===== config.mk =====
export PLATFORM = ihp-sg13g2
export DESIGN_NAME = module_secuenciador_operandos
export DESIGN_NICKNAME = d
export VERILOG_FILES = /design/src/rtl/module_secuenciador_operandos_pkg.sv /design/src/rtl/module_secuenciador_operandos_acumulador.sv /design/src/rtl/module_secuenciador_operandos.sv
export SDC_FILE = /design/constraint.sdc
export NUM_CORES = 1
export LEC_CHECK = 0
export BUFFER_PORTS_ARGS = -buffer_cell sg13g2_buf_4
export CELL_PAD_IN_SITES_DETAIL_PLACEMENT = 0
export CELL_PAD_IN_SITES_GLOBAL_PLACEMENT = 1
export CORE_ASPECT_RATIO = 0.7
export CORE_UTILIZATION = 41
export CTS_CLUSTER_SIZE = 5
export DETAILED_ROUTE_END_ITERATION = 16
export PLACE_DENSITY_LB_ADDON = 0.1
export SKIP_LAST_GASP = 1
export SYNTH_ARGS = -nofsm -noshare
export SYNTH_HDL_FRONTEND = slang
export SYNTH_SLANG_ARGS = --single-unit

===== constraint.sdc =====
create_clock -name clk -period 1.2 [get_ports clk]
set_clock_uncertainty 0.1 [all_clocks]
set_input_delay 0.24 -clock clk [delete_from_list [all_inputs] [get_ports clk]]
set_output_delay 0.24 -clock clk [all_outputs]
set_load 0.02 [all_outputs]

===== src/rtl/module_secuenciador_operandos_pkg.sv =====
// Shared keypad definitions: key codes, sequencer state encoding and the
// operand-width sanity helper.
package pkg_teclado;

    localparam logic [3:0] TECLA_SIGNO = 4'd10;
    localparam logic [3:0] TECLA_ENTER = 4'd11;
    localparam logic [3:0] TECLA_CLEAR = 4'd13;
    localparam logic [3:0] TECLA_ERR   = 4'd15;

    // The encoding doubles as the display phase code.
    typedef enum logic [2:0] {
        ST_A     = 3'd0,
        ST_B     = 3'd1,
        ST_START = 3'd2,
        ST_WAIT  = 3'd3,
        ST_SHOW  = 3'd4
    } state_t;

    // True when the largest n_digits decimal number fits in bin_w bits.
    function automatic bit bin_w_ok(input int n_digits, input int bin_w);
        longint p10;
        p10 = 1;
        for (int i = 0; i < n_digits; i++) begin
            p10 = p10 * 10;
        end
        return (p10 - 1) <= ((longint'(1) << bin_w) - 1);
    endfunction

endpackage


===== src/rtl/module_secuenciador_operandos_acumulador.sv =====
// One operand: decimal digit accumulator (acc*10 + d), digit counter and
// sign flop.
module module_acumulador #(
    parameter  int N_DIGITS = 2,
    parameter  int BIN_W    = 7,
    localparam int CNT_W    = $clog2(N_DIGITS + 1)
) (
    input  logic             clk,
    input  logic             rst,
    input  logic             clr,
    input  logic             load_digit,
    input  logic             toggle_sign,
    input  logic [3:0]       digit,
    output logic [BIN_W-1:0] value,
    output logic             sign,
    output logic [CNT_W-1:0] count,
    output logic             full
);

    logic [BIN_W+3:0] acc_ext;
    logic [BIN_W+3:0] acc_next;

    // acc*10 via shifts; the widened sum cannot wrap before truncation.
    assign acc_ext  = {4'b0000, value};
    assign acc_next = (acc_ext << 3) + (acc_ext << 1) + {{BIN_W{1'b0}}, digit};
    assign full     = (count == CNT_W'(N_DIGITS));

    always_ff @(posedge clk) begin
        if (!rst) begin
            value <= '0;
            sign  <= 1'b0;
            count <= '0;
        end else if (clr) begin
            value <= '0;
            sign  <= 1'b0;
            count <= '0;
        end else begin
            if (load_digit && !full) begin
                value <= acc_next[BIN_W-1:0];
                count <= count + CNT_W'(1);
            end
            if (toggle_sign) begin
                sign <= ~sign;
            end
        end
    end

endmodule


===== src/rtl/module_secuenciador_operandos.sv =====
// Keypad entry sequencer: collects signed operands A and B, starts the
// multiplier, waits for done and holds the result phase until the next key.
//
// state    | meaning
// ST_A     | entering operand A
// ST_B     | entering operand B
// ST_START | one-cycle start pulse to the multiplier
// ST_WAIT  | waiting for mult_done_i, keys dropped silently
// ST_SHOW  | result on display, any key returns to ST_A
module module_secuenciador_operandos
    import pkg_teclado::*;
#(
    parameter int N_DIGITS = 2,
    parameter int BIN_W    = 7
) (
    input  logic             clk,
    input  logic             rst,
    input  logic             key_valid_i,
    input  logic [3:0]       key_code_i,
    input  logic             mult_done_i,
    output logic [BIN_W-1:0] op_a_o,
    output logic [BIN_W-1:0] op_b_o,
    output logic             sign_a_o,
    output logic             sign_b_o,
    output logic             mult_start_o,
    output logic             busy_o,
    output logic [2:0]       fase_o,
    output logic             err_o
);

    localparam int CNT_W = $clog2(N_DIGITS + 1);

    state_t           state;
    state_t           state_next;
    logic             err_next;
    logic             clr_ops;
    logic             load_a, load_b;
    logic             tog_a, tog_b;
    logic [CNT_W-1:0] count_a, count_b;
    logic             full_a, full_b;
    logic             act_b;
    logic             act_full;
    logic             act_empty;
    logic             is_digit;

    module_acumulador #(.N_DIGITS(N_DIGITS), .BIN_W(BIN_W)) u_acc_a (
        .clk         (clk),
        .rst         (rst),
        .clr         (clr_ops),
        .load_digit  (load_a),
        .toggle_sign (tog_a),
        .digit       (key_code_i),
        .value       (op_a_o),
        .sign        (sign_a_o),
        .count       (count_a),
        .full        (full_a)
    );

    module_acumulador #(.N_DIGITS(N_DIGITS), .BIN_W(BIN_W)) u_acc_b (
        .clk         (clk),
        .rst         (rst),
        .clr         (clr_ops),
        .load_digit  (load_b),
        .toggle_sign (tog_b),
        .digit       (key_code_i),
        .value       (op_b_o),
        .sign        (sign_b_o),
        .count       (count_b),
        .full        (full_b)
    );

    assign act_b     = (state == ST_B);
    assign act_full  = act_b ? full_b : full_a;
    assign act_empty = act_b ? (count_b == '0) : (count_a == '0);
    assign is_digit  = (key_code_i <= 4'd9);

    always_ff @(posedge clk) begin
        if (!rst) begin
            state <= ST_A;
            err_o <= 1'b0;
        end else begin
            state <= state_next;
            err_o <= err_next;
        end
    end

    always_comb begin
        state_next = state;
        err_next   = 1'b0;
        clr_ops    = 1'b0;
        load_a     = 1'b0;
        load_b     = 1'b0;
        tog_a      = 1'b0;
        tog_b      = 1'b0;
        case (state)
            ST_A, ST_B: begin
                if (key_valid_i) begin
                    if (is_digit) begin
                        if (act_full) begin
                            err_next = 1'b1;
                        end else begin
                            load_a = !act_b;
                            load_b = act_b;
                        end
                    end else begin
                        case (key_code_i)
                            TECLA_SIGNO: begin
                                tog_a = !act_b;
                                tog_b = act_b;
                            end
                            TECLA_ENTER: begin
                                if (act_empty) begin
                                    err_next = 1'b1;
                                end else begin
                                    state_next = act_b ? ST_START : ST_B;
                                end
                            end
                            TECLA_CLEAR: begin
                                clr_ops    = 1'b1;
                                state_next = ST_A;
                            end
                            default: err_next = 1'b1;
                        endcase
                    end
                end
            end
            ST_START: state_next = ST_WAIT;
            ST_WAIT: begin
                if (mult_done_i) begin
                    state_next = ST_SHOW;
                end
            end
            ST_SHOW: begin
                // The waking key is consumed here, never entered as a digit.
                if (key_valid_i) begin
                    clr_ops    = 1'b1;
                    state_next = ST_A;
                end
            end
            default: state_next = ST_A;
        endcase
    end

    always_comb begin
        mult_start_o = 1'b0;
        busy_o       = 1'b0;
        fase_o       = state;
        case (state)
            ST_START: begin
                mult_start_o = 1'b1;
                busy_o       = 1'b1;
            end
            ST_WAIT: busy_o = 1'b1;
            default: ;
        endcase
    end

endmodule


======== Word-level counts from Yosys, hierarchy flattened ========
Index checks and enable logic that the tools add are counted.
cells by class
  bitwise operators ....................... 3
  reductions and logical operators ........ 14
  add/sub/neg operators ................... 6
  mux-type cells .......................... 37
  order comparisons ....................... 1
  equality and inequality tests ........... 15
operators with widths
  operator               count
  $mux W1                27
  $mux W3                5
  $add A7 B4 Y7          2
  $add A7 B7 Y7          2
  $eq A4 B4 Y1 const B   3
  $pmux W3 S4            1
  $ne A2 B2 Y1 const B   4
  $reduce_or A2 Y1       4
  $eq A3 B2 Y1 const B   2
  $ne A3 B3 Y1 const B   2
  $pmux W3 S2            1
  $reduce_and A6 Y1      1
  $add A2 B1 Y2 const B  2
  $eq A2 B2 Y1 const B   2
  $le A4 B4 Y1 const B   1
  $logic_not A2 Y1       2
  $pmux W1 S2            2
  $eq A3 B1 Y1 const B   1
  $eq A3 B3 Y1 const B   1
  $logic_not A1 Y1       3
  $logic_not A3 Y1       1
  $not A1 Y1             3
  $reduce_and A3 Y1      1
  $logic_and A1 B1 Y1    2
  $mux W2                1
word-level totals
  output and inout port bits .............. 22
  bits in registers ....................... 24
  input port bits ......................... 8

======== Logic depth before layout (Yosys ltp) ========
Gate-level depths: netlist of the first run.
  depth in word-level cells ............... 7
  depth in mapped cells ................... 8
  depth with buffers taken out ............ 6

======== Modules after synthesis ========
From an unflattened synthesis of the first run, not the netlist that was laid out.
unflattened totals
  cells, all modules ...................... 304
  area, all modules ....................... 3920.7 um2
modules (own cells, without submodules)
  module                         area an instance (um2)  instances  cells each
  module_acumulador              1596.6                  2          121
  module_secuenciador_operandos  727.6                   1          62

======== Worst setup path before layout of the first run ========
OpenSTA, ideal clock, no wires.
  path kind ............................... register to register
  from .................................... register state[1] (netlist: fase_o[1])
  to ...................................... register u_acc_b.value[5]
  data required time ...................... 0.978 ns
  setup slack ............................. -0.054 ns
  path buffers ............................ 2
  cell stages (with the launch flop) ...... 9
  clock period less this slack ............ 1.254 ns
  data arrival time ....................... 1.032 ns
  path through ............................ dfrbpq_1 nand2b_2 nor2_2 and4_1 buf_8 buf_8 nand3_1 nor2_1 nand3b_1
between the ends
  cells in the longest elaborated chain, start to end .. 7
ends and longest elaborated chain
  item                    RTL line                                                                  text
  start, declared         module_secuenciador_operandos.sv:33                                       state_t state;
  start signal, assigned  module_secuenciador_operandos.sv:82                                       state <= state_next;
  $eq A3 B1 Y1            module_secuenciador_operandos.sv:72, module_secuenciador_operandos.sv:95
  $mux W1                 module_secuenciador_operandos.sv:73                                       assign act_full = act_b ? full_b : full_a;
  $mux W1                 module_secuenciador_operandos.sv:99                                       if (act_full) begin
  $mux W1                 module_secuenciador_operandos.sv:98                                       if (is_digit) begin
  $mux W1                 module_secuenciador_operandos.sv:97                                       if (key_valid_i) begin
  $mux W1                 module_secuenciador_operandos.sv:95                                       case (state)
  $logic_and A1 B1 Y1     module_secuenciador_operandos_acumulador.sv:38                            if (load_digit && !full) begin
  end signal, assigned    module_secuenciador_operandos_acumulador.sv:39                            value <= acc_next[BIN_W-1:0];
  end, declared           module_secuenciador_operandos_acumulador.sv:14                            output logic [BIN_W-1:0] value,
Parallel ways exist; a longest one is shown, timed or not.
A chain may end at the register's enable or synchronous reset.

======== Worst setup path after layout of the first run ========
  from .................................... register u_acc_b.value[2]
  to ...................................... register u_acc_b.value[6]
between the ends
  cells in the longest elaborated chain, start to end .. 2
ends and longest elaborated chain
  item           RTL line                                        text
  $add A7 B7 Y7  module_secuenciador_operandos_acumulador.sv:25  assign acc_next = (acc_ext << 3) + (acc_ext << 1) + {{BIN_W{1'b0}}, digit};
  $add A7 B4 Y7  module_secuenciador_operandos_acumulador.sv:25
Every way passes these cells.

==> results of run 1 <==
-- power groups by stage --
| stage | registers (W) | logic [W] | clock network, W |
|---|---|---|---|
| floorplan | 0.00115 | 0.000195 | 0 |
| detailed placement | 0.00115 | 0.000321 | 0 |
| CTS | 0.00113 | 0.000323 | 0.000393 |
| global placement | 0.00115 | 0.000326 | 0 |
| global route | 0.00114 | 0.000372 | 0.000423 |
| finish | 0.00113 | 0.000335 | 0.000379 |
-- metrics by stage --
stage | hold WS [ns] | area, um2
floorplan | 0.215 | 3730
CTS | 0.0893 | 4660
finish | 0.0993 | 4820
detailed placement | 0.206 | 4540
global placement | 0.194 | 4540
global route | 0.0853 | 4820
-- area by class of cell --
type | instances | share of cell area, %
Multi-Input combinational cell | 200 | 43.5
Tie cell | 24 | 3.62
Clock buffer | 8 | 1.96
Inverter | 11 | 1.32
Timing Repair Buffer | 113 | 24.9
Sequential cell | 24 | 24.7
-- sequential cells by signal, indices dropped and copies added (netlist names) --
name           cells
u_acc_a.value      7
u_acc_b.value      7
fase_o             3
u_acc_a.count      2
u_acc_b.count      2
err_o              1
u_acc_a.sign       1
u_acc_b.sign       1
-- worst max path at each step --
stage                                 from          endpoint  slack, ns  cells after the start
final                     u_acc_b.value[2]  u_acc_b.value[6]      0.006                      8
after CTS                        fase_o[0]      mult_start_o      -0.01                      4
after global placement       key_code_i[1]  u_acc_b.value[6]      -0.14                      8
after floorplan                  fase_o[2]  u_acc_b.value[5]     -0.008                      8
after global routing         key_code_i[1]  u_acc_b.value[6]      -0.06                      9
after detailed placement     key_code_i[2]  u_acc_b.value[6]      -0.15                      8
-- per-layer routing --
| layer | track usage, % | vias up | part of all wire [%] |
|---|---|---|---|
| Metal1 | - | 1113 | - |
| Metal2 | 14.8 | 898 | 52 |
| Metal3 | 10.3 | 43 | 46 |
| Metal4 | 0 | 0 | 2.6 |
| Metal5 | 0 | - | 0 |
-- cells by family (layout without fill, tap and decap cells) --
| family | after synthesis | after routing |
|---|---|---|
| AO/OA/AOI/OAI | 55 | 55 |
| XOR/XNOR | 28 | 28 |
| multiplexers | 7 | 7 |
| AND/OR/NAND/NOR | 110 | 110 |
| flip-flops | 24 | 24 |
| other | 1 | 24 |
| buffers and inverters | 30 | 132 |
-- what timing repair did --
action / CTS / global route
endpoints found under the setup margin: 5 / 17
pin swaps: 5 / 18
setup buffers: 2 / 11
resized for setup: 5 / 25
-- cells in the mapped netlist (2+ instances only) --
master | instances | area share [%]
nor2_1 | 31 | 6.3
dfrbpq_1 | 24 | 33
o21ai_1 | 22 | 5.6
nand2_1 | 21 | 4.3
xnor2_1 | 17 | 6.9
a21oi_1 | 16 | 4.1
nand3_1 | 13 | 3.3
inv_1 | 11 | 1.7
xor2_1 | 11 | 4.5
and2_1 | 9 | 2.3
buf_2 | 9 | 2.3
a21o_1 | 7 | 2.5
mux2_1 | 7 | 3.6
nand4_1 | 7 | 2.1
nor2b_1 | 7 | 1.8
a221oi_1 | 6 | 2.4
buf_8 | 6 | 4.0
nand2b_1 | 6 | 1.5
and3_1 | 4 | 1.4
buf_1 | 4 | 0.81
a22oi_1 | 3 | 0.91
nand3b_1 | 3 | 1.1
and4_1 | 2 | 0.81
nor3_1 | 2 | 0.51
-- critical path, stage by stage, from the launching register on --
cell      delay, ns
dfrbpq_2       0.20
buf_8          0.08
nor2_2         0.05
nand3_1        0.11
buf_2          0.11
nand4_1        0.04
nand4_1        0.16
xnor2_1        0.13
a21oi_1        0.07
-- cells in the final DEF, fill, tap and decap left out, types with 7 or more instances in the layout --
cell / Yosys / layout
a21o_1: 7 / 7
buf_4: 0 / 36
and2_1: 9 / 9
dfrbpq_2: 0 / 7
nor2_1: 31 / 29
buf_8: 6 / 8
nand3_1: 13 / 13
nand4_1: 7 / 7
dfrbpq_1: 24 / 17
xor2_1: 11 / 11
a21oi_1: 16 / 15
o21ai_1: 22 / 22
xnor2_1: 17 / 17
mux2_1: 7 / 7
buf_2: 9 / 14
buf_1: 4 / 63
inv_1: 11 / 9
tiehi: 1 / 24
nand2_1: 21 / 19
==> reports/results.txt, run 1 <==
post-synthesis simple-gate area fraction: 27.1%
Worst Hold Launch: rst
clock latency on the worst-skew pair: 0.20 ns
Final Worst Setup Slack: 0.00633 ns
Nets: 387
crit-path max FO: 8
Final Slew Violations: 0
fin crit share: 99.5%
synthesized cell area: 3560 um2
Total GRT Usage: 6.12%
hold path endpoint: fase_o[2]
R2R Path End: u_acc_b.value[6]
Final ANT Viol Nets: 0
largest family of logic cells by synthesized area: simple AND/OR/NAND/NOR gates
crit start category: register
clock sinks: 24
worst reg2reg startpoint: u_acc_b.value[2]
status: finished, final reports clean
Post-route DRC: 0
initial DRC count: 116
global-route wire length before repair: 12,000 um
tap cells: 0
final RePlAce weighted congestion: 0.456
post-synthesis mux area share: 3.56%
Overflow after GRT: 0
# fillers: 505
Layout Utilization: 57.4%
Tot Pwr: 0.00185 W
Clock Path Buffers: 2
Leak: 245 nW
WL Metal3: 3290 um
r2r worst-path depth: 8
wl on Metal2: 3720 um
DRT Pass-1 Iters: 4
post-DP HPWL: 5690 um
io pins: 30
Finished Layout Cells: 380
RSZ-0062 raised after global routing: yes
complex-gate fraction of the synthesized area: 15.9%
PortBufs: 29
sequential share of power: 61.4%
Net Sw Power: 0.000385 W
CP Class: reg2reg
sequential area share after synthesis: 33.0%
Critical Path RT: 1.17 ns
top_reg_cell synth: dfrbpq_1
pin count of the biggest net entering global routing: 9
drt total wl: 7200 um
Highest Clock Rate: 838 MHz
TritonCTS clock tree: built
vias per std cell: 5.41
Cell variety after synth: 31
Avg Cell Area, Syn: 14.0 um2
Crit. End Element: register
DR WL/cell: 19.0 um
initial antenna violation count: 0
area occupied by multi-input gates: 2090 um2
Fin. Hold Viols: 0
Area Growth Syn to Fin: 35.1%
Max Cap Violations: 0
# diodes: 0
worst slew pin tran: 0.229 ns
CP arrival: 1.16 ns
Die ar.: 16,500 um2
share of layout cells above drive strength 1: 20.5%
Cell Rows: 20
max_slew headroom: 90.9%
hold depth: 3
number of global-route vias before repair: 2,118
Ys Warns: 1
die height: 113 um
internal power: 0.00146 W
Hold WC Path Type: in2reg
initial core utilization: 42.5%
H-tree Lvls: 2
Sw Share: 20.8%
setup slack, reg-to-reg: 0.006 ns
Inst Count DP: 359
Tmin final: 1.19 ns
Final setup viols: 0
Yosys reg bits: 24
Die Wd: 146 um
aggregate negative setup slack: 0 ns
CTS Root Cell: buf_4
CTS Hold Bufs: 0
max-fanout violation count: 0
Clk network pwr share: 20.5%
VDD IR max: 2.63 mV
Inserted Clock Buffers: 5
Gate power share: 18.1%
core area: 8380 um2
clock-pin slew on the worst setup and hold paths: 0.06 ns
DP Worst Slack: -0.155 ns
xor and xnor area share after synthesis: 11.4%
vias post-DR: 2,054
pwr dens: 384 nW/um2
Synth Instances: 255
register area: 1190 um2
WL Metal4: 187 um
Note: power is estimated with default switching activity, not from simulation.
==> run 2, diff against run 1 <==
PLACE_DENSITY_LB_ADDON = 0.2   (was 0.1)
==> run 2 against run 1 <==
Compared with the run above: the flow now finishes with violations (negative setup slack); routed wire length up 0.47%; first-iteration DRC count down 46%; critical endpoint is now u_acc_a.value[6]; final cell count down 2.1%; sequential share of layout area up 0.20 points; core utilization down 0.45 points.
==> reports/results.txt, run 2 (synthesis gave the netlist of run 1 again) <==
crit-path max FO: 6 (was 8)
initial core utilization: 42.5% (unchanged)
Final setup viols: 2 (was 0)
Tmin final: 1.22 ns (was 1.19 ns)
TritonCTS clock tree: built (unchanged)
vias per std cell: 5.40 (was 5.41)
Nets: 379 (was 387)
VDD IR max: 6.04 mV (was 2.63 mV)
vias post-DR: 2,008 (was 2,054)
Tot Pwr: 0.00185 W (about the same)
CP Class: reg2reg (unchanged)
worst slew pin tran: 0.266 ns (was 0.229 ns)
Highest Clock Rate: 818 MHz (was 838 MHz)
Area Growth Syn to Fin: 34.1% (was 35.1%)
most frequent cells in the layout: 53 x buf_1, 36 x buf_4, 29 x nor2_1, 24 x tiehi, 22 x o21ai_1 (was 63 x buf_1, 36 x buf_4, 29 x nor2_1, 24 x tiehi, 22 x o21ai_1)
Die ar.: 16,500 um2 (unchanged)
Overflow after GRT: 0 (unchanged)
commonest non-fill, non-tap cell in the layout: buf_1 (unchanged)
Post-route DRC: 0 (unchanged)
clock sinks: 24 (unchanged)
Net Sw Power: 0.000381 W (was 0.000385 W)
RSZ-0062 raised after global routing: yes (unchanged)
Inst Count DP: 357 (was 359)
# diodes: 0 (unchanged)
Final Slew Violations: 0 (unchanged)
failing checks: negative setup slack
Hold WC Path Type: in2reg (unchanged)
Sw Share: 20.6% (was 20.8%)
Clock Path Buffers: 2 (unchanged)
share of layout cells above drive strength 1: 21.0% (was 20.5%)
Final Worst Setup Slack: -0.0226 ns (was 0.00633 ns)
sequential share of power: 61.3% (was 61.4%)
PortBufs: 29 (unchanged)
crit start category: register (unchanged)
max_slew headroom: 89.4% (was 90.9%)
Die Wd: 146 um (unchanged)
internal power: 0.00147 W (was 0.00146 W)
post-DP HPWL: 5760 um (was 5690 um)
Max Cap Violations: 0 (unchanged)
Finished Layout Cells: 372 (was 380)
Leak: 250 nW (was 245 nW)
initial antenna violation count: 0 (unchanged)
CTS Root Cell: buf_4 (unchanged)
die height: 113 um (unchanged)
pin count of the biggest net entering global routing: 9 (unchanged)
Inserted Clock Buffers: 5 (unchanged)
Clk network pwr share: 20.0% (was 20.5%)
initial DRC count: 63 (was 116)
DR WL/cell: 19.4 um (was 19.0 um)
clock-pin slew on the worst setup and hold paths: 0.05 ns (was 0.06 ns)
Cell Rows: 20 (unchanged)
Fin. Hold Viols: 0 (unchanged)
global-route wire length before repair: 11,700 um (was 12,000 um)
clock latency on the worst-skew pair: 0.20 ns (about the same)
Final ANT Viol Nets: 0 (unchanged)
Crit. End Element: register (unchanged)
fin crit share: 102% (was 99.5%)
drt total wl: 7240 um (was 7200 um)
status: complete, but fails checks (was finished, final reports clean)
number of global-route vias before repair: 2,035 (was 2,118)
Total GRT Usage: 6.13% (was 6.12%)
CP arrival: 1.19 ns (was 1.16 ns)
core area: 8380 um2 (unchanged)
CTS Hold Bufs: 0 (unchanged)
tap cells: 0 (unchanged)
io pins: 30 (unchanged)
H-tree Lvls: 2 (unchanged)
Critical Path RT: 1.16 ns (was 1.17 ns)
DRT Pass-1 Iters: 4 (unchanged)
max-fanout violation count: 0 (unchanged)
Gate power share: 18.8% (was 18.1%)
final RePlAce weighted congestion: 0.473 (was 0.456)
pwr dens: 388 nW/um2 (was 384 nW/um2)
run 2: cell types whose count changed in the layout (fill, tap and decap cells not counted):
cell / change
buf_1: -10
a21oi_1: -2
a21oi_2: +2
inv_1: +2
inv_2: -2
and4_1: +1
and4_2: -1
buf_2: +1
buf_8: +1
nand2_1: +1
nand2_2: -1
run 2: cell type report:
cell class / instances / area, um2
Timing Repair Buffer: 105 / 1160
Tie cell: 24 / 174
Clock buffer: 8 / 94.3
Sequential cell: 24 / 1190
Multi-Input combinational cell: 200 / 2100
Inverter: 11 / 59.9
Fill cell: 496 / 3610
run 2: power groups by stage:
stage                     Clock, W  Combinational, W  Sequential (W)
after detailed placement         0          0.000329         0.00115
final                     0.000370          0.000348         0.00114
after global routing      0.000423          0.000383         0.00114
after floorplan                  0          0.000195         0.00115
after CTS                 0.000387          0.000335         0.00113
after global placement           0          0.000326         0.00115
run 2: timing repair:
item,4_1_cts,5_1_grt
resized for setup,10,15
pin swaps,5,19
cloned,0,0
setup endpoints to repair,7,14
setup buffers,2,5
run 2: worst max-delay path, stage by stage, from the launching register on:
cell	delay [ns]
dfrbpq_2	0.23
o21ai_1	0.12
buf_1	0.10
a21oi_2	0.10
a21oi_2	0.07
a22oi_1	0.12
mux2_1	0.20
o21ai_1	0.04
run 2: path summary, 6_finish.rpt:
path	startpoint	endpoint	slack [ns]	cells past startpoint
hold reg to reg	u_acc_a.value[6]	u_acc_a.value[6]	0.21	2
setup / recovery	u_acc_a.value[1]	u_acc_a.value[6]	-0.02	7
setup reg to reg	u_acc_a.value[1]	u_acc_a.value[6]	-0.02	7
hold / removal	rst	fase_o[2]	0.1	3
run 2: layer usage:
layer   GRT usage (%)  up-vias  wire [um]
Metal5              0        -          0
Metal4              0        0        132
Metal3           10.2       28       3340
Metal2           15.0      889       3760
Metal1              -     1091          -
run 2: through the flow:
| stage | instance area, um2 | worst slack [ns] | util [%] | hold slack [ns] | setup TNS, ns |
|---|---|---|---|---|---|
| after floorplan | 3730 | -0.00759 | - | 0.215 | -0.00759 |
| after global placement | 4540 | -0.139 | 54.2 | 0.196 | -2.15 |
| after detailed placement | 4540 | -0.160 | 54.2 | 0.202 | -2.51 |
| after CTS | 4670 | 0.000609 | 55.7 | 0.0885 | 0 |
| after global routing | 4780 | -0.102 | 57.0 | 0.0849 | -0.499 |
| final | 4780 | -0.0226 | 57.0 | 0.0963 | -0.0255 |
